### config.mk
export PLATFORM = asap7
export DESIGN_NAME = m68k_bus_sequencer_flat
export DESIGN_NICKNAME = d
export VERILOG_FILES = /design/src/rtl/m68k_bus_sequencer_if.sv /design/src/rtl/m68k_bus_sequencer.sv /design/src/flat_wrapper.sv
export SDC_FILE = /design/constraint.sdc
export NUM_CORES = 1
export LEC_CHECK = 0
export ABC_CLOCK_PERIOD_IN_PS = 600
export BUFFER_PORTS_ARGS = -buffer_cell BUFx4_ASAP7_75t_R
export CELL_PAD_IN_SITES_DETAIL_PLACEMENT = 1
export CELL_PAD_IN_SITES_GLOBAL_PLACEMENT = 1
export CORE_AREA = 1 1 28.4 28.6
export CORNER = TC
export CTS_BUF_LIST = BUFx4_ASAP7_75t_R BUFx8_ASAP7_75t_R BUFx16f_ASAP7_75t_R
export DETAILED_ROUTE_END_ITERATION = 10
export DIE_AREA = 0 0 29.4 29.6
export GPL_ROUTABILITY_DRIVEN = 1
export GPL_TIMING_DRIVEN = 0
export PLACE_DENSITY = 0.66
export SLEW_MARGIN = 20
export SYNTH_ARGS = -nofsm -noshare
export SYNTH_HDL_FRONTEND = slang
export SYNTH_SLANG_ARGS = --single-unit
### constraint.sdc
# times in ps, capacitances in fF
create_clock -name sys_clk -period 600 [get_ports sys_clk]
set_input_delay 30 -clock sys_clk [delete_from_list [all_inputs] [get_ports sys_clk]]
set_output_delay 30 -clock sys_clk [all_outputs]
set_load 2 [all_outputs]
### src/rtl/m68k_bus_sequencer_if.sv
// Request/response handshakes and 68000 bus pins
// shared by the bus sequencer and its neighbours.
interface m68k_bus_sequencer_if;
  logic        req_valid;
  logic        req_ready;
  logic [23:0] req_addr;
  logic [1:0]  req_size;
  logic        req_read;
  logic [2:0]  req_fc;
  logic [31:0] req_wdata;

  logic        rsp_valid;
  logic        rsp_ready;
  logic [31:0] rsp_rdata;
  logic [1:0]  rsp_status;

  logic        mc_clk_rising;
  logic        mc_clk_falling;
  logic        dtack_n;
  logic        berr_n;
  logic [15:0] din;

  logic [22:0] a_out;
  logic [15:0] d_out;
  logic [2:0]  fc_out;
  logic        abus_oe;
  logic        dbus_oe;
  logic        fc_oe;
  logic        as_oe;
  logic        uds_oe;
  logic        lds_oe;
  logic        rw_oe;
  logic        busy;

  modport master (
    input  req_valid, req_addr, req_size,
    input  req_read, req_fc, req_wdata,
    input  rsp_ready,
    input  mc_clk_rising, mc_clk_falling,
    input  dtack_n, berr_n, din,
    output req_ready,
    output rsp_valid, rsp_rdata, rsp_status,
    output a_out, d_out, fc_out,
    output abus_oe, dbus_oe, fc_oe, as_oe,
    output uds_oe, lds_oe, rw_oe, busy
  );

  modport slave (
    output req_valid, req_addr, req_size,
    output req_read, req_fc, req_wdata,
    output rsp_ready,
    output mc_clk_rising, mc_clk_falling,
    output dtack_n, berr_n, din,
    input  req_ready,
    input  rsp_valid, rsp_rdata, rsp_status,
    input  a_out, d_out, fc_out,
    input  abus_oe, dbus_oe, fc_oe, as_oe,
    input  uds_oe, lds_oe, rw_oe, busy
  );
endinterface

### src/rtl/m68k_bus_sequencer.sv
// Queued 68000 bus cycle sequencer: runs S1..S7 off
// 7M edge strobes, splits longs, reports one response.
module m68k_bus_sequencer #(
  parameter int FIFO_DEPTH     = 4,
  parameter int TIMEOUT_CYCLES = 256
) (
  input logic sys_clk,
  input logic nRESET,
  m68k_bus_sequencer_if.master bus
);
  localparam int AW = $clog2(FIFO_DEPTH);
  localparam int TW = $clog2(TIMEOUT_CYCLES + 1);

  typedef struct packed {
    logic [23:0] addr;
    logic [1:0]  size;
    logic        read;
    logic [2:0]  fc;
    logic [31:0] wdata;
  } req_t;

  typedef enum logic [2:0] {
    IDLE, S1, S2, S3, S4, S56, S7
  } state_t;

  req_t          mem [FIFO_DEPTH];
  logic [AW-1:0] wr_ptr, rd_ptr;
  logic [AW:0]   count;
  req_t          head, cur;
  logic          half;
  logic [TW-1:0] tmo_cnt;
  logic [1:0]    cyc_st;
  logic [31:0]   acc;
  state_t        state, state_nxt;

  logic        push, pop, bad, full, empty;
  logic        term, lane_u, lane_l;
  logic [1:0]  term_st;
  logic [23:0] bus_addr;
  logic [15:0] bus_data;

  assign full  = count == (AW+1)'(FIFO_DEPTH);
  assign empty = count == '0;
  assign head  = mem[rd_ptr];
  assign push  = bus.req_valid && !full;
  assign pop   = state == IDLE && !bus.rsp_valid && !empty;
  assign bad   = head.size == 2'd3 ||
                 (head.size != 2'd0 && head.addr[0]);

  assign bus.req_ready = !full;
  assign bus.busy      = state != IDLE || !empty;
  assign bus.fc_out    = cur.fc;

  assign bus_addr = cur.addr + (half ? 24'd2 : 24'd0);
  assign lane_u   = cur.size != 2'd0 || !cur.addr[0];
  assign lane_l   = cur.size != 2'd0 || cur.addr[0];

  always_comb begin
    bus_data = cur.wdata[31:16];
    unique case (cur.size)
      2'd0:    bus_data = {2{cur.wdata[7:0]}};
      2'd1:    bus_data = cur.wdata[15:0];
      default: bus_data = half ? cur.wdata[15:0]
                               : cur.wdata[31:16];
    endcase
  end

  always_ff @(posedge sys_clk) begin
    if (push) begin
      mem[wr_ptr] <= '{
        addr:  bus.req_addr,
        size:  bus.req_size,
        read:  bus.req_read,
        fc:    bus.req_fc,
        wdata: bus.req_wdata
      };
    end
  end

  always_ff @(posedge sys_clk or negedge nRESET) begin
    if (!nRESET) state <= IDLE;
    else         state <= state_nxt;
  end

  always_comb begin
    state_nxt = state;
    term      = 1'b0;
    term_st   = 2'd0;
    unique case (state)
      IDLE: if (pop && !bad) state_nxt = S1;
      S1:   if (bus.mc_clk_falling) state_nxt = S2;
      S2:   if (bus.mc_clk_rising) state_nxt = S3;
      S3:   if (bus.mc_clk_falling) state_nxt = S4;
      S4: begin
        if (bus.mc_clk_falling) begin
          if (!bus.berr_n) begin
            term    = 1'b1;
            term_st = 2'd1;
          end else if (!bus.dtack_n) begin
            term    = 1'b1;
          end else if (tmo_cnt ==
                       TW'(TIMEOUT_CYCLES - 1)) begin
            term    = 1'b1;
            term_st = 2'd2;
          end
        end
        if (term) state_nxt = S56;
      end
      S56:  if (bus.mc_clk_falling) state_nxt = S7;
      S7: begin
        if (bus.mc_clk_rising) begin
          // second half only for a clean first half
          if (cur.size == 2'd2 && !half &&
              cyc_st == 2'd0)
            state_nxt = S1;
          else
            state_nxt = IDLE;
        end
      end
      default: state_nxt = IDLE;
    endcase
  end

  always_ff @(posedge sys_clk or negedge nRESET) begin
    if (!nRESET) begin
      wr_ptr         <= '0;
      rd_ptr         <= '0;
      count          <= '0;
      cur            <= '0;
      half           <= 1'b0;
      tmo_cnt        <= '0;
      cyc_st         <= 2'd0;
      acc            <= '0;
      bus.rsp_valid  <= 1'b0;
      bus.rsp_status <= 2'd0;
      bus.rsp_rdata  <= '0;
      bus.a_out      <= '0;
      bus.d_out      <= '0;
      bus.abus_oe    <= 1'b0;
      bus.dbus_oe    <= 1'b0;
      bus.fc_oe      <= 1'b0;
      bus.as_oe      <= 1'b0;
      bus.uds_oe     <= 1'b0;
      bus.lds_oe     <= 1'b0;
      bus.rw_oe      <= 1'b0;
    end else begin
      if (push) wr_ptr <= wr_ptr + AW'(1);
      if (pop)  rd_ptr <= rd_ptr + AW'(1);
      count <= count + (AW+1)'(push) - (AW+1)'(pop);
      if (bus.rsp_valid && bus.rsp_ready)
        bus.rsp_valid <= 1'b0;
      unique case (state)
        IDLE: begin
          if (pop && bad) begin
            bus.rsp_valid  <= 1'b1;
            bus.rsp_status <= 2'd3;
            bus.rsp_rdata  <= '0;
          end else if (pop) begin
            cur        <= head;
            half       <= 1'b0;
            acc        <= '0;
            cyc_st     <= 2'd0;
            bus.fc_oe  <= 1'b1;
          end else if (empty) begin
            bus.fc_oe  <= 1'b0;
          end
        end
        S1: if (state_nxt == S2) begin
          bus.abus_oe <= 1'b1;
          bus.a_out   <= bus_addr[23:1];
        end
        S2: if (state_nxt == S3) begin
          bus.as_oe <= 1'b1;
          bus.rw_oe <= !cur.read;
          if (cur.read) begin
            bus.uds_oe <= lane_u;
            bus.lds_oe <= lane_l;
          end
        end
        S3: if (state_nxt == S4) begin
          tmo_cnt <= '0;
          if (!cur.read) begin
            bus.dbus_oe <= 1'b1;
            bus.d_out   <= bus_data;
          end
        end
        S4: begin
          if (bus.mc_clk_rising && !cur.read) begin
            bus.uds_oe <= lane_u;
            bus.lds_oe <= lane_l;
          end
          if (term)
            cyc_st <= term_st;
          else if (bus.mc_clk_falling)
            tmo_cnt <= tmo_cnt + TW'(1);
        end
        S56: if (state_nxt == S7) begin
          bus.as_oe  <= 1'b0;
          bus.uds_oe <= 1'b0;
          bus.lds_oe <= 1'b0;
          if (cur.read && cyc_st == 2'd0) begin
            unique case (cur.size)
              2'd0: acc <= {24'h0, cur.addr[0]
                             ? bus.din[7:0]
                             : bus.din[15:8]};
              2'd1: acc <= {16'h0, bus.din};
              default:
                if (half) acc[15:0]  <= bus.din;
                else      acc[31:16] <= bus.din;
            endcase
          end
        end
        S7: if (bus.mc_clk_rising) begin
          bus.abus_oe <= 1'b0;
          bus.dbus_oe <= 1'b0;
          bus.rw_oe   <= 1'b0;
          if (state_nxt == S1) begin
            half <= 1'b1;
          end else begin
            bus.rsp_valid  <= 1'b1;
            bus.rsp_status <= cyc_st;
            bus.rsp_rdata  <= cyc_st == 2'd0
                              ? acc : 32'h0;
          end
        end
        default: ;
      endcase
    end
  end
endmodule
### src/flat_wrapper.sv
// flat-port wrapper written by rule: the top's interface ports become plain ports
module m68k_bus_sequencer_flat 
#(
  parameter int FIFO_DEPTH     = 4,
  parameter int TIMEOUT_CYCLES = 256
)
  (sys_clk, nRESET, bus_req_valid, bus_req_addr, bus_req_size, bus_req_read, bus_req_fc, bus_req_wdata, bus_rsp_ready, bus_mc_clk_rising, bus_mc_clk_falling, bus_dtack_n, bus_berr_n, bus_din, bus_req_ready, bus_rsp_valid, bus_rsp_rdata, bus_rsp_status, bus_a_out, bus_d_out, bus_fc_out, bus_abus_oe, bus_dbus_oe, bus_fc_oe, bus_as_oe, bus_uds_oe, bus_lds_oe, bus_rw_oe, bus_busy);
  m68k_bus_sequencer_if bus_i ();
  input logic sys_clk;
  input logic nRESET;
  input wire logic [$bits(bus_i.req_valid)-1:0] bus_req_valid;
  input wire logic [$bits(bus_i.req_addr)-1:0] bus_req_addr;
  input wire logic [$bits(bus_i.req_size)-1:0] bus_req_size;
  input wire logic [$bits(bus_i.req_read)-1:0] bus_req_read;
  input wire logic [$bits(bus_i.req_fc)-1:0] bus_req_fc;
  input wire logic [$bits(bus_i.req_wdata)-1:0] bus_req_wdata;
  input wire logic [$bits(bus_i.rsp_ready)-1:0] bus_rsp_ready;
  input wire logic [$bits(bus_i.mc_clk_rising)-1:0] bus_mc_clk_rising;
  input wire logic [$bits(bus_i.mc_clk_falling)-1:0] bus_mc_clk_falling;
  input wire logic [$bits(bus_i.dtack_n)-1:0] bus_dtack_n;
  input wire logic [$bits(bus_i.berr_n)-1:0] bus_berr_n;
  input wire logic [$bits(bus_i.din)-1:0] bus_din;
  output wire logic [$bits(bus_i.req_ready)-1:0] bus_req_ready;
  output wire logic [$bits(bus_i.rsp_valid)-1:0] bus_rsp_valid;
  output wire logic [$bits(bus_i.rsp_rdata)-1:0] bus_rsp_rdata;
  output wire logic [$bits(bus_i.rsp_status)-1:0] bus_rsp_status;
  output wire logic [$bits(bus_i.a_out)-1:0] bus_a_out;
  output wire logic [$bits(bus_i.d_out)-1:0] bus_d_out;
  output wire logic [$bits(bus_i.fc_out)-1:0] bus_fc_out;
  output wire logic [$bits(bus_i.abus_oe)-1:0] bus_abus_oe;
  output wire logic [$bits(bus_i.dbus_oe)-1:0] bus_dbus_oe;
  output wire logic [$bits(bus_i.fc_oe)-1:0] bus_fc_oe;
  output wire logic [$bits(bus_i.as_oe)-1:0] bus_as_oe;
  output wire logic [$bits(bus_i.uds_oe)-1:0] bus_uds_oe;
  output wire logic [$bits(bus_i.lds_oe)-1:0] bus_lds_oe;
  output wire logic [$bits(bus_i.rw_oe)-1:0] bus_rw_oe;
  output wire logic [$bits(bus_i.busy)-1:0] bus_busy;
  assign bus_i.req_valid = bus_req_valid;
  assign bus_i.req_addr = bus_req_addr;
  assign bus_i.req_size = bus_req_size;
  assign bus_i.req_read = bus_req_read;
  assign bus_i.req_fc = bus_req_fc;
  assign bus_i.req_wdata = bus_req_wdata;
  assign bus_i.rsp_ready = bus_rsp_ready;
  assign bus_i.mc_clk_rising = bus_mc_clk_rising;
  assign bus_i.mc_clk_falling = bus_mc_clk_falling;
  assign bus_i.dtack_n = bus_dtack_n;
  assign bus_i.berr_n = bus_berr_n;
  assign bus_i.din = bus_din;
  assign bus_req_ready = bus_i.req_ready;
  assign bus_rsp_valid = bus_i.rsp_valid;
  assign bus_rsp_rdata = bus_i.rsp_rdata;
  assign bus_rsp_status = bus_i.rsp_status;
  assign bus_a_out = bus_i.a_out;
  assign bus_d_out = bus_i.d_out;
  assign bus_fc_out = bus_i.fc_out;
  assign bus_abus_oe = bus_i.abus_oe;
  assign bus_dbus_oe = bus_i.dbus_oe;
  assign bus_fc_oe = bus_i.fc_oe;
  assign bus_as_oe = bus_i.as_oe;
  assign bus_uds_oe = bus_i.uds_oe;
  assign bus_lds_oe = bus_i.lds_oe;
  assign bus_rw_oe = bus_i.rw_oe;
  assign bus_busy = bus_i.busy;
  m68k_bus_sequencer #(.FIFO_DEPTH(FIFO_DEPTH), .TIMEOUT_CYCLES(TIMEOUT_CYCLES)) u_core (.sys_clk(sys_clk), .nRESET(nRESET), .bus(bus_i));
endmodule
==> results.py, run 1 <==
metrics = {
    "logic_synthesis": {
        "synth-seq-area-share_pct": 49.5,
        "synth_largest_area_cell": "DFFASRHQNx1_ASAP7_75t_R",
        "yosysWarningCount": 1,
        "synthXorXnorAreaFrac_pct": 1.30,
        "synth_compound_gate_area_share_pct": 23.1,
        "mapped_cells": 2136,
        "syn_area_sq_um": 297,
        "synthArstFlopShare_pct": 44.3,
        "synth-main-ff-cell": "DFFHQNx1_ASAP7_75t_R",
        "ys_top_cells_by_area": "DFFASRHQNx1_ASAP7_75t_R (25%), DFFHQNx1_ASAP7_75t_R (24%), AO21x1_ASAP7_75t_R (12%), NOR2x1_ASAP7_75t_R (8.1%), OA211x2_ASAP7_75t_R (4.5%)",
        "post_synth_num_cell_types": 35,
        "yosysTopAreaCellShare_pct": 25.2,
        "combinational_family_with_the_most_area_after_synthesis": "compound AO/OA/AOI/OAI gates",
        "postSynthRegisterBits": 445,
        "post_synth_fa_ha_maj_area_fraction_pct": 0.0687,
        "synth_simple_gate_area_share_pct": 19.8,
        "avgSynthCellArea_sq_um": 0.139,
    },
    "timing": {
        "max-slew-margin-rel_pct": 42.1,
        "worstMarginPinSlew_ps": 185,
        "fin_crit_ps": 433,
        "final.period_utilization_pct": 72.2,
        "finalHoldViolCount": 0,
        "finalSetupViolations": 0,
        "max_clock_freq_ghz": 2.31,
        "setup_tns_ps": 0,
        "report.final.slew_viol_count": 0,
        "rsz0062_at_grt": "no",
        "layout_skew_ps": 12.9,
        "layout_setup_ws_ps": 167,
    },
    "die": {
        "design.core.area_sq_um": 745,
        "io_pins": 172,
        "die_width_microns": 29.4,
        "die_h_microns": 29.6,
        "num_rows": 101,
        "initial_core_util_pct": 39.8,
        "dieArea_sq_um": 870,
    },
    "final_layout": {
        "instances_no_fill": 3121,
        "post_route_cells_drive_above_1_share_pct": 37.1,
        "utilization_pct": 49.0,
        "fillers": 4982,
        "final_net_count": 2935,
        "area_delta_synth_final_pct": 23.0,
        "count_of_inserted_antenna_diode_cells": 0,
    },
    "global_route": {
        "grtUsageTotal_pct": 10.5,
        "grt_pass1_wl_microns": 11600,
        "first_global_vias": 20900,
        "grt_max_degree": 58,
        "grt_overflow": 0,
    },
    "setup_path": {
        "setup.worst_path.start_class": "flop",
        "cp.arrival_ps": 507,
        "end_kind": "flop",
        "worst-endpoint-required_ps": 674,
        "setup.worst_path.class": "flop to flop",
        "maximum_net_fanout_on_the_critical_path": 10,
    },
    "power_and_ir_drop": {
        "leakagePower_nw": 287,
        "peakVddDrop_v": 0.00552,
        "power_per_cell_area_mw_per_mm2": 13700,
    },
    "cts": {
        "longest_clk_path_bufs": 3,
        "cts_tree": "done",
        "h-tree-depth": 1,
        "setup_repair_bufs_after_cts": 0,
        "cts_inserted_buffers": 26,
        "path_clk_slew_ps": 20,
        "cts-root-buf": "BUFx8_ASAP7_75t_R",
        "clk_latency_ps": 103,
        "clock-sinks": 445,
        "resized_cells_post_cts": 0,
    },
    "routing": {
        "wl_m2_microns": 3110,
        "wl_m3_microns": 3760,
        "ant_nets": 0,
        "post_drt_wl_per_cell_microns": 2.43,
        "detailroute.via_count": 21700,
        "detail_route.first_pass.iterations": 4,
        "drt_first_iter_violations": 384,
        "wl_microns": 7580,
        "dr_wl_m4_microns": 554,
        "via_per_inst": 6.96,
        "drc": 0,
        "top_layer_used": "M5",
    },
    "hold_path": {
        "min-delay-path-class": "input port to flop",
    },
    "placement": {
        "hpwlAfterDp_microns": 5500,
        "placement.setup.worst_slack_ps": 168,
        "buffers_added_on_ports": 171,
        "post-place-cells": 2759,
        "last_weighted_congestion_value_of_the_routability_driven_placer": 0.570,
    },
    "run": {
        "number_of_maximum_capacitance_violations": 0,
    },
    "outcome": {
        "run_status": "completed",
    },
}
-- routing by layer --
| metal | vias up | global-route usage [%] |
|---|---|---|
| M1 | 8314 | - |
| M2 | 12300 | 25.8 |
| M3 | 965 | 22.1 |
| M4 | 126 | 1.31 |
| M5 | 0 | 1.60 |
| M6 | 0 | 0 |
| M7 | - | 0 |
-- cell type report --
class	count	area, sq um	share of cell area, %
well taps	253	7.38	2.02
tie cells	197	8.62	2.36
flip-flops and latches	445	147	40.3
clock buffers	35	9.48	2.60
plain buffers	150	11.1	3.03
repair buffers	488	41.7	11.4
inverters	169	7.39	2.02
clock inverters	13	1.12	0.307
multi-input cells	1371	131	36.0
-- state kept, by name, summed over array words and instances, names as in the netlist, 2 cells and up --
signal                 cells
u_core.bus.a_out          23
u_core.wr_ptr              2
u_core.count               3
u_core.acc                32
u_core.bus.rsp_status      2
u_core.cur                59
u_core.state               3
u_core.bus.fc_out          3
u_core.tmo_cnt             9
u_core.mem               248
u_core.bus.d_out          16
u_core.cyc_st              2
u_core.bus.rsp_rdata      32
u_core.rd_ptr              2
-- cell families (layout without fill, tap and decap cells) --
kind of cell | Yosys count | count (layout)
compound gates | 682 | 682
xor+xnor | 24 | 24
fa+ha+maj | 1 | 1
buf+inv | 319 | 855
flops | 445 | 445
other cells | 1 | 197
simple gates | 664 | 664
-- final timing paths --
kind | startpoint | slack, ps | cells past startpoint | to
min in group asynchronous | nRESET | 13 | 4 | u_core.bus.d_out[1]$_DFFE_PN0P_
setup / recovery | u_core.rd_ptr[0]$_DFFE_PN0P_ | 167 | 9 | u_core.cur[8]$_DFFE_PN0P_
max in group asynchronous | nRESET | 394 | 6 | u_core.cur[39]$_DFFE_PN0P_
setup reg to reg | u_core.rd_ptr[0]$_DFFE_PN0P_ | 167 | 9 | u_core.cur[8]$_DFFE_PN0P_
hold reg to reg | u_core.acc[6]$_DFFE_PN0P_ | 57 | 1 | u_core.acc[6]$_DFFE_PN0P_
hold / removal | bus_rsp_ready | 7 | 6 | u_core.bus.rsp_valid$_DFF_PN0_
-- what timing repair did --
| action | CTS | global route |
|---|---|---|
| endpoints found under the setup margin | 0 | 0 |
| endpoints found under the hold margin | 369 | 4 |
| hold buffers | 312 | 2 |
-- Yosys cell counts (all sizes together) (4+ instances only) --
cell,count
OR5,4
AND3,39
AOI21,66
OAI22,5
AO21,393
OA21,24
OAI21,47
OR2,96
AO22,17
OA211,114
XOR2,17
INV,169
OR3,57
DFFHQN,248
NAND2,64
OA22,10
AO32,4
DFFASRHQN,197
BUF,150
AND2,109
OR4,12
XNOR2,7
NOR2,276
-- where the power goes --
part	switching [mW]	internal, mW	leakage (nW)	total (mW)
clock network	0.314	0.338	15.6	0.652
logic	1.13	1.28	181	2.41
registers	0.332	1.61	90.3	1.95
total	1.78	3.23	287	5.00
-- metrics by stage --
step / hold slack (ps) / instance area (sq um) / total power [mW]
detailed placement: 37.8 / 332 / 4.26
CTS: 0.0290 / 365 / 5.02
floorplan: 8.84 / 305 / 3.77
finish: 6.55 / 365 / 5.00
global placement: 48.8 / 330 / 4.22
global route: 4.78 / 365 / 5.20
-- layout by cell type (no fill, tap or decap), types with 7 or more instances in the layout --
cell type	netlist	layout
AO21x1_ASAP7_75t_R	393	393
BUFx2_ASAP7_75t_R	144	458
AND2x2_ASAP7_75t_R	109	109
XNOR2x2_ASAP7_75t_R	7	7
OAI21x1_ASAP7_75t_R	47	47
AND3x1_ASAP7_75t_R	39	39
OR4x1_ASAP7_75t_R	11	11
DFFASRHQNx1_ASAP7_75t_R	197	197
OA21x2_ASAP7_75t_R	24	24
NAND2x1_ASAP7_75t_R	64	64
OA211x2_ASAP7_75t_R	114	114
TIEHIx1_ASAP7_75t_R	1	197
BUFx4_ASAP7_75t_R	0	174
DFFHQNx1_ASAP7_75t_R	248	248
BUFx8_ASAP7_75t_R	0	7
AO22x1_ASAP7_75t_R	17	17
OA22x2_ASAP7_75t_R	10	10
BUFx16f_ASAP7_75t_R	0	25
AOI21x1_ASAP7_75t_R	66	66
OR2x2_ASAP7_75t_R	96	96
XOR2x2_ASAP7_75t_R	17	17
NOR2x1_ASAP7_75t_R	275	275
INVx1_ASAP7_75t_R	169	170
OR3x1_ASAP7_75t_R	57	57
-- critical path: stages, from the launching register on --
cell and delay [ps]:
DFFASRHQNx1_ASAP7_75t_R 68, BUFx2_ASAP7_75t_R 40, NAND2x1_ASAP7_75t_R 19, OA211x2_ASAP7_75t_R 33, OR2x2_ASAP7_75t_R 29, AOI211x1_ASAP7_75t_R 57, BUFx3_ASAP7_75t_R 50, BUFx2_ASAP7_75t_R 35
OA211x2_ASAP7_75t_R 54, AOI21x1_ASAP7_75t_R 16
Power figures use the tool's default switching activity.
==> run 2: changes to the inputs <==
--- a/config.mk
+++ b/config.mk
@@ -5,18 +5,19 @@
 export SDC_FILE = /design/constraint.sdc
 export NUM_CORES = 1
 export LEC_CHECK = 0
-export ABC_CLOCK_PERIOD_IN_PS = 600
+export ABC_AREA = 1
+export ABC_CLOCK_PERIOD_IN_PS = 395
 export BUFFER_PORTS_ARGS = -buffer_cell BUFx4_ASAP7_75t_R
 export CELL_PAD_IN_SITES_DETAIL_PLACEMENT = 1
 export CELL_PAD_IN_SITES_GLOBAL_PLACEMENT = 1
-export CORE_AREA = 1 1 28.4 28.6
+export CORE_AREA = 1 1 28.8 29
 export CORNER = TC
 export CTS_BUF_LIST = BUFx4_ASAP7_75t_R BUFx8_ASAP7_75t_R BUFx16f_ASAP7_75t_R
 export DETAILED_ROUTE_END_ITERATION = 10
-export DIE_AREA = 0 0 29.4 29.6
+export DIE_AREA = 0 0 29.8 30
 export GPL_ROUTABILITY_DRIVEN = 1
 export GPL_TIMING_DRIVEN = 0
-export PLACE_DENSITY = 0.66
+export PLACE_DENSITY = 0.69
 export SLEW_MARGIN = 20
 export SYNTH_ARGS = -nofsm -noshare
 export SYNTH_HDL_FRONTEND = slang
==> constraint.sdc (replaced) <==
# times in ps, capacitances in fF
create_clock -name sys_clk -period 395 [get_ports sys_clk]
set_input_delay 19.75 -clock sys_clk [delete_from_list [all_inputs] [get_ports sys_clk]]
set_output_delay 19.75 -clock sys_clk [all_outputs]
set_load 2 [all_outputs]
==> run 2 against run 1 <==
Against the previous run: combinational power increased by 46%; wire length increased by 9.3%; largest power group unchanged; core utilization decreased by 0.077 points; first-iteration DRC count increased by 18%; register-to-register slack got worse by 150 ps.
==> results.py, run 2 <==
metrics = {
    "outcome": {
        "run_status": "completed",
    },
    "final_layout": {
        "top_regs": "u_core.mem (248), u_core.cur (59)",
        "largest_reg_flops": 248,
        "instances_no_fill": 3312,
        "utilization_pct": 48.9,
        "count_of_inserted_antenna_diode_cells": 0,
        "post_route_cells_drive_above_1_share_pct": 26.1,
        "mostFrequentLayoutCell": "BUFx2_ASAP7_75t_R",
        "largest-register": "u_core.mem",
        "layout_common_cells": "BUFx2_ASAP7_75t_R (502), AO21x1_ASAP7_75t_R (361), NOR2x1_ASAP7_75t_R (329)",
        "final_net_count": 3122,
        "area_delta_synth_final_pct": 23.1,
    },
    "setup_path": {
        "timing.critical_path.cells": "NAND3x1, AND2x2, NAND2x1, NOR2x1, BUFx2, BUFx2, AO21x1, BUFx2",
        "path_buf_inv": 3,
        "worst-endpoint-required_ps": 477,
        "end_kind": "flop",
        "worst_path_dominant_cell_family": "simple AND/OR/NAND/NOR gates",
        "max_stage_delay_ps": 79,
        "timing.critical_path.mode_cell": "BUFx2_ASAP7_75t_R",
        "setup.worst_path.class": "flop to flop",
        "cp.arrival_ps": 465,
        "cpMaxStageDelayCell": "DFFASRHQNx1_ASAP7_75t_R",
        "crit_cells": 8,
        "setup.worst_path.start_class": "flop",
        "maximum_net_fanout_on_the_critical_path": 10,
        "worst-r2r-cell-count": 8,
    },
    "power_and_ir_drop": {
        "switching_power_total_mw": 2.88,
        "leakagePower_nw": 286,
        "peakVddDrop_v": 0.00598,
        "comb_power_share_pct": 49.0,
        "power.clock.fraction_pct": 13.8,
        "internal-power_mw": 4.31,
        "power_per_cell_area_mw_per_mm2": 19000,
        "sw_frac_of_total_pct": 40.1,
        "share_seq_of_total_power_pct": 37.2,
    },
    "cts": {
        "clk_latency_ps": 102,
        "h-tree-depth": 1,
        "longest_clk_path_bufs": 3,
        "path_clk_slew_ps": 20,
        "cts-root-buf": "BUFx8_ASAP7_75t_R",
        "clock-sinks": 445,
        "cts_tree": "done",
        "cts_inserted_buffers": 26,
    },
    "timing": {
        "finalSetupViolations": 0,
        "fin_crit_ps": 383,
        "layout_skew_ps": 12.0,
        "max_clock_freq_ghz": 2.61,
        "max-slew-margin-rel_pct": 46.3,
        "rsz0062_at_grt": "no",
        "worstMarginPinSlew_ps": 172,
        "setup_tns_ps": 0,
        "finalHoldViolCount": 0,
        "final.period_utilization_pct": 97.0,
        "report.final.slew_viol_count": 0,
    },
    "routing": {
        "drt_first_iter_violations": 455,
        "via_per_inst": 6.92,
        "detail_route.first_pass.iterations": 4,
        "ant_nets": 0,
        "dr_wl_m4_microns": 600,
        "wl_m3_microns": 4330,
        "wl_m2_microns": 3200,
        "detailroute.via_count": 22900,
        "top_layer_used": "M5",
        "drc": 0,
        "post_drt_wl_per_cell_microns": 2.50,
        "wl_microns": 8290,
    },
    "logic_synthesis": {
        "synth-main-ff-cell": "DFFHQNx1_ASAP7_75t_R",
        "yosys.cell_count.top_type": "AO21x1_ASAP7_75t_R",
        "synth-seq-area-share_pct": 47.9,
        "synthArstFlopShare_pct": 44.3,
        "synth_compound_gate_area_share_pct": 20.4,
        "yosysWarningCount": 1,
        "mapped_cells": 2285,
        "postSynthRegisterBits": 445,
        "synthXorXnorAreaFrac_pct": 0.993,
        "ys_top_cells_by_area": "DFFASRHQNx1_ASAP7_75t_R (24%), DFFHQNx1_ASAP7_75t_R (24%), AO21x1_ASAP7_75t_R (10%), NOR2x1_ASAP7_75t_R (9.4%), NAND2x1_ASAP7_75t_R (9.1%)",
        "syn_area_sq_um": 307,
        "synth_largest_area_cell": "DFFASRHQNx1_ASAP7_75t_R",
        "combinational_family_with_the_most_area_after_synthesis": "simple AND/OR/NAND/NOR gates",
        "post_synth_num_cell_types": 32,
        "netlist_top_cells_count": "AO21x1_ASAP7_75t_R (361), NOR2x1_ASAP7_75t_R (329), NAND2x1_ASAP7_75t_R (318), DFFHQNx1_ASAP7_75t_R (248), INVx1_ASAP7_75t_R (210)",
        "avgSynthCellArea_sq_um": 0.134,
        "yosysTopAreaCellShare_pct": 24.3,
        "post_synth_fa_ha_maj_area_fraction_pct": 0.0665,
        "synth_simple_gate_area_share_pct": 23.7,
    },
    "die": {
        "io_pins": 172,
        "design.core.area_sq_um": 772,
        "num_rows": 103,
        "die_width_microns": 29.8,
        "initial_core_util_pct": 39.8,
        "dieArea_sq_um": 894,
        "die_h_microns": 30,
    },
    "global_route": {
        "grt_max_degree": 73,
        "first_global_vias": 22000,
        "grt_pass1_wl_microns": 12500,
        "grtUsageTotal_pct": 11.0,
        "grt_overflow": 0,
    },
    "placement": {
        "last_weighted_congestion_value_of_the_routability_driven_placer": 0.578,
        "buffers_added_on_ports": 171,
        "hpwlAfterDp_microns": 5850,
        "post-place-cells": 2912,
    },
    "hold_path": {
        "holdPathStages": 6,
        "min-delay-path-class": "input port to flop",
    },
    "run": {
        "number_of_maximum_capacitance_violations": 0,
    },
}
## run 2: changes by cell type after synthesis, sizes merged, moves of 55 or more
cell	previous run	this run
AND2	109	18
AO32	4	61
NAND2	64	318
OA211	114	8
NOR2	276	331
AND3	39	125
OR2	96	1
## run 2: cell families (layout without fill, tap and decap cells)
| logic type | count (synthesis) | count (layout) |
|---|---|---|
| adder cells (fa/ha/maj) | 1 | 1 |
| AND/OR/NAND/NOR | 822 | 822 |
| buffers and inverters | 372 | 945 |
| AO/OA/AOI/OAI | 625 | 625 |
| flip-flops | 445 | 445 |
| other | 1 | 197 |
| XOR/XNOR | 19 | 19 |
## run 2: what timing repair did
action,4_1_cts,5_1_grt
cloned,0,0
pin swaps,0,0
setup endpoints to repair,10,21
setup buffers,0,3
endpoints found under the hold margin,451,9
hold buffers,347,4
## run 2: worst paths after layout
| path | start | endpoint | slack [ps] |
|---|---|---|---|
| max in group asynchronous | nRESET | u_core.tmo_cnt[3]$_DFFE_PN0P_ | 272 |
| min in group asynchronous | nRESET | u_core.acc[13]$_DFFE_PN0P_ | 13 |
| min | bus_din[15] | u_core.acc[31]$_DFFE_PN0P_ | 5 |
| max | u_core.count[0]$_DFF_PN0_ | u_core.mem[2][15]$_DFFE_PP_ | 12 |
| min reg2reg | u_core.bus.rsp_rdata[1]$_DFFE_PN0P_ | u_core.bus.rsp_rdata[1]$_DFFE_PN0P_ | 56 |
| max reg2reg | u_core.count[0]$_DFF_PN0_ | u_core.mem[2][15]$_DFFE_PP_ | 12 |
## run 2: layout make-up
class	instances	area, sq um
multi-input combinational	1467	139
fill	5269	394
tie	197	8.62
clock inverter	14	1.25
buffer	158	11.8
tap	258	7.52
sequential	445	147
clock buffer	33	9.20
timing repair buffer	527	44.4
inverter	213	9.39
## run 2: metal layers
| metal | vias to the layer above | track usage (%) |
|---|---|---|
| M7 | - | 0 |
| M6 | 0 | 0 |
| M5 | 0 | 1.62 |
| M4 | 155 | 1.86 |
| M3 | 1039 | 24.5 |
| M2 | 13000 | 25.0 |
| M1 | 8746 | - |
## run 2: stage by stage
| step | worst slack (ps) | instance area (sq um) | hold slack (ps) | power [mW] |
|---|---|---|---|---|
| after CTS | 1.55 | 377 | 0.0524 | 7.18 |
| after global placement | -8.29 | 340 | 41.7 | 5.99 |
| after detailed placement | -8.91 | 341 | 39.6 | 6.04 |
| final | 11.7 | 378 | 4.70 | 7.19 |
| after global routing | 1.34 | 378 | 0.279 | 7.43 |
| after floorplan | 44.9 | 315 | -1.41 | 5.32 |
## run 2: power by group through the flow
stage	registers (mW)	logic [mW]	clock network, mW
after detailed placement	2.72	3.32	0
after global routing	2.71	3.69	1.04
after CTS	2.68	3.50	0.998
final	2.68	3.52	0.993
after floorplan	2.66	2.66	0
after global placement	2.71	3.28	0
## run 2: tightest hold or removal path, delay by kind of cell
| kind | cells | cell delay (ps) |
|---|---|---|
| simple gates | 3 | 40 |
| buf+inv | 3 | 62 |
==> run 3: changes to the inputs <==
--- a/config.mk
+++ b/config.mk
@@ -7,7 +7,6 @@
 export LEC_CHECK = 0
 export ABC_AREA = 1
 export ABC_CLOCK_PERIOD_IN_PS = 395
-export BUFFER_PORTS_ARGS = -buffer_cell BUFx4_ASAP7_75t_R
 export CELL_PAD_IN_SITES_DETAIL_PLACEMENT = 1
 export CELL_PAD_IN_SITES_GLOBAL_PLACEMENT = 1
 export CORE_AREA = 1 1 28.8 29
@@ -15,9 +14,11 @@
 export CTS_BUF_LIST = BUFx4_ASAP7_75t_R BUFx8_ASAP7_75t_R BUFx16f_ASAP7_75t_R
 export DETAILED_ROUTE_END_ITERATION = 10
 export DIE_AREA = 0 0 29.8 30
+export DONT_BUFFER_PORTS = 1
 export GPL_ROUTABILITY_DRIVEN = 1
 export GPL_TIMING_DRIVEN = 0
-export PLACE_DENSITY = 0.69
+export MAX_ROUTING_LAYER = M5
+export PLACE_DENSITY = 0.66
 export SLEW_MARGIN = 20
 export SYNTH_ARGS = -nofsm -noshare
 export SYNTH_HDL_FRONTEND = slang
==> run 3 against run 2 <==
Against the previous run: clock skew shrank 0.56 ps; critical path depth is the same; count of clock-buffer cells in the layout grew 2; power grew 0.16%; via count grew 1.1%; setup slack lost 6.0 ps; fmax shrank 1.5%; non-clock buffer count shrank 9; combinational power shrank 1%; design area shrank 1.3%; wire length grew 1.6%; core utilization shrank 0.61 points.
==> results.py, run 3 (synthesized netlist as in run 2, its figures left out) <==
metrics = {
    "timing": {
        "fin_crit_ps": 389,
        "layout_setup_ws_ps": 5.74,
        "finalHoldViolCount": 0,
        "max_clock_freq_ghz": 2.57,
        "report.final.slew_viol_count": 0,
        "max-slew-margin-rel_pct": 36.1,
        "layout_skew_ps": 11.5,
        "whs_ps": 1.75,
        "final.period_utilization_pct": 98.5,
        "worstMarginPinSlew_ps": 205,
        "finalSetupViolations": 0,
    },
    "final_layout": {
        "post_route_cells_drive_above_1_share_pct": 25.9,
        "count_of_inserted_antenna_diode_cells": 0,
        "seq_area_sq_um": 147,
        "mostFrequentLayoutCell": "BUFx2_ASAP7_75t_R",
        "largest_reg_flops": 248,
        "final_area_sq_um": 373,
        "largest-register": "u_core.mem",
        "area_delta_synth_final_pct": 21.5,
        "multiInputGateArea_sq_um": 139,
        "top_regs": "u_core.mem (248), u_core.cur (59)",
        "layout_common_cells": "BUFx2_ASAP7_75t_R (660), AO21x1_ASAP7_75t_R (361), NOR2x1_ASAP7_75t_R (329)",
        "final_net_count": 3114,
        "instances_no_fill": 3304,
        "fillers": 5210,
    },
    "placement": {
        "post-place-cells": 2739,
        "dpl_cell_area_sq_um": 323,
        "placement.setup.worst_slack_ps": -8.18,
        "buffers_added_on_ports": 0,
        "hpwlAfterDp_microns": 5790,
        "last_weighted_congestion_value_of_the_routability_driven_placer": 0.623,
    },
    "setup_path": {
        "setup.worst_path.class": "flop to flop",
        "worst-endpoint-required_ps": 479,
        "max_stage_delay_ps": 85,
        "maximum_net_fanout_on_the_critical_path": 10,
        "timing.critical_path.cells": "NAND3x2, AND2x2, NAND2x1, NOR2x1, BUFx2, BUFx2, AO21x1, BUFx2",
        "setup.worst_path.start_class": "flop",
        "timing.critical_path.mode_cell": "BUFx2_ASAP7_75t_R",
        "cp.arrival_ps": 474,
        "cpMaxStageDelayCell": "DFFASRHQNx1_ASAP7_75t_R",
        "end_kind": "flop",
    },
    "die": {
        "design.core.area_sq_um": 772,
        "die_h_microns": 30,
        "initial_core_util_pct": 39.8,
        "die_width_microns": 29.8,
        "io_pins": 172,
        "num_rows": 103,
        "dieArea_sq_um": 894,
    },
    "cts": {
        "path_clk_slew_ps": 22,
        "clk_latency_ps": 101,
        "cts_inserted_buffers": 27,
        "cts-root-buf": "BUFx8_ASAP7_75t_R",
        "longest_clk_path_bufs": 3,
        "cts_tree": "done",
        "h-tree-depth": 1,
        "clock-sinks": 445,
    },
    "global_route": {
        "grtUsageTotal_pct": 14.6,
        "first_global_vias": 22400,
        "grt_max_degree": 122,
        "grt_pass1_wl_microns": 12700,
        "grt_overflow": 0,
    },
    "routing": {
        "ant_nets": 0,
        "wl_m2_microns": 3290,
        "wl_m3_microns": 4400,
        "drc": 0,
        "via_per_inst": 7.01,
        "wl_microns": 8420,
        "detailroute.via_count": 23200,
        "drt_first_iter_violations": 375,
        "post_drt_wl_per_cell_microns": 2.55,
        "dr_wl_m4_microns": 578,
        "detail_route.first_pass.iterations": 4,
    },
    "run": {
        "number_of_maximum_capacitance_violations": 0,
    },
    "power_and_ir_drop": {
        "leakagePower_nw": 275,
        "power_per_cell_area_mw_per_mm2": 19300,
        "peakVddDrop_v": 0.00573,
    },
    "outcome": {
        "run_status": "completed",
    },
    "hold_path": {
        "min-delay-path-class": "input port to flop",
    },
}
==> run 3: cell count changes in the layout (fill, tap and decap cells not counted), sizes merged <==
cell	change
BUF	-7
INV	-1
==> run 3: layout make-up <==
| type | count | share of cell area (%) |
|---|---|---|
| inverter | 213 | 2.52 |
| sequential | 445 | 39.4 |
| clock inverter | 13 | 0.321 |
| tap | 258 | 2.02 |
| clock buffer | 35 | 2.72 |
| timing repair buffer | 518 | 10.3 |
| buffer | 158 | 3.17 |
| tie | 197 | 2.31 |
| multi-input combinational | 1467 | 37.2 |
==> run 3: timing repair <==
item,4_1_cts,5_1_grt
setup buffers,0,4
hold endpoints to repair,504,12
pin swaps,0,2
endpoints found under the setup margin,10,40
hold buffers,509,4
==> run 3: layer usage <==
metal / GRT usage, % / share of wire, % / vias up
M4: 1.48 / 6.9 / 155
M1: - / - / 8729
M6: - / 0 / 0
M5: 1.44 / 1.9 / 0
M7: - / 0 / -
M3: 25.2 / 52 / 1053
M2: 25.9 / 39 / 13200
==> run 3: worst paths after layout <==
check	start	end	slack, ps	cells after the start
worst max-delay path	u_core.count[1]$_DFF_PN0_	u_core.mem[0][16]$_DFFE_PP_	6	8
worst min-delay path	bus_req_addr[0]	u_core.mem[0][38]$_DFFE_PP_	2	5
worst max register to register	u_core.count[1]$_DFF_PN0_	u_core.mem[0][16]$_DFFE_PP_	6	8
worst min register to register	u_core.bus.rsp_rdata[11]$_DFFE_PN0P_	u_core.bus.rsp_rdata[11]$_DFFE_PN0P_	56	1
max in group asynchronous	nRESET	u_core.cur[29]$_DFFE_PN0P_	281	8
min in group asynchronous	nRESET	u_core.bus.rsp_rdata[28]$_DFFE_PN0P_	15	7
==> run 3: where the power goes <==
part | switching [mW] | internal, mW | total [mW]
sequential | 0.459 | 2.22 | 2.68
clock | 0.499 | 0.554 | 1.05
combinational | 1.95 | 1.52 | 3.47
==> run 3: metrics by stage <==
step	TNS [ps]	power, mW	utilization (%)
3_3_place_gp	-28.8	5.83	41.8
5_1_grt	-0.0444	7.45	48.3
2_1_floorplan	0	5.32	-
6_report	0	7.20	48.3
4_1_cts	0	7.17	48.2
3_5_place_dp	-67.0	5.88	41.8
==> run 3: critical path, delay by kind of cell (launching register included) <==
kind            cells  cell delay (ps)
flops               1               85
compound gates      1               29
buf+inv             3              122
simple gates        4              133
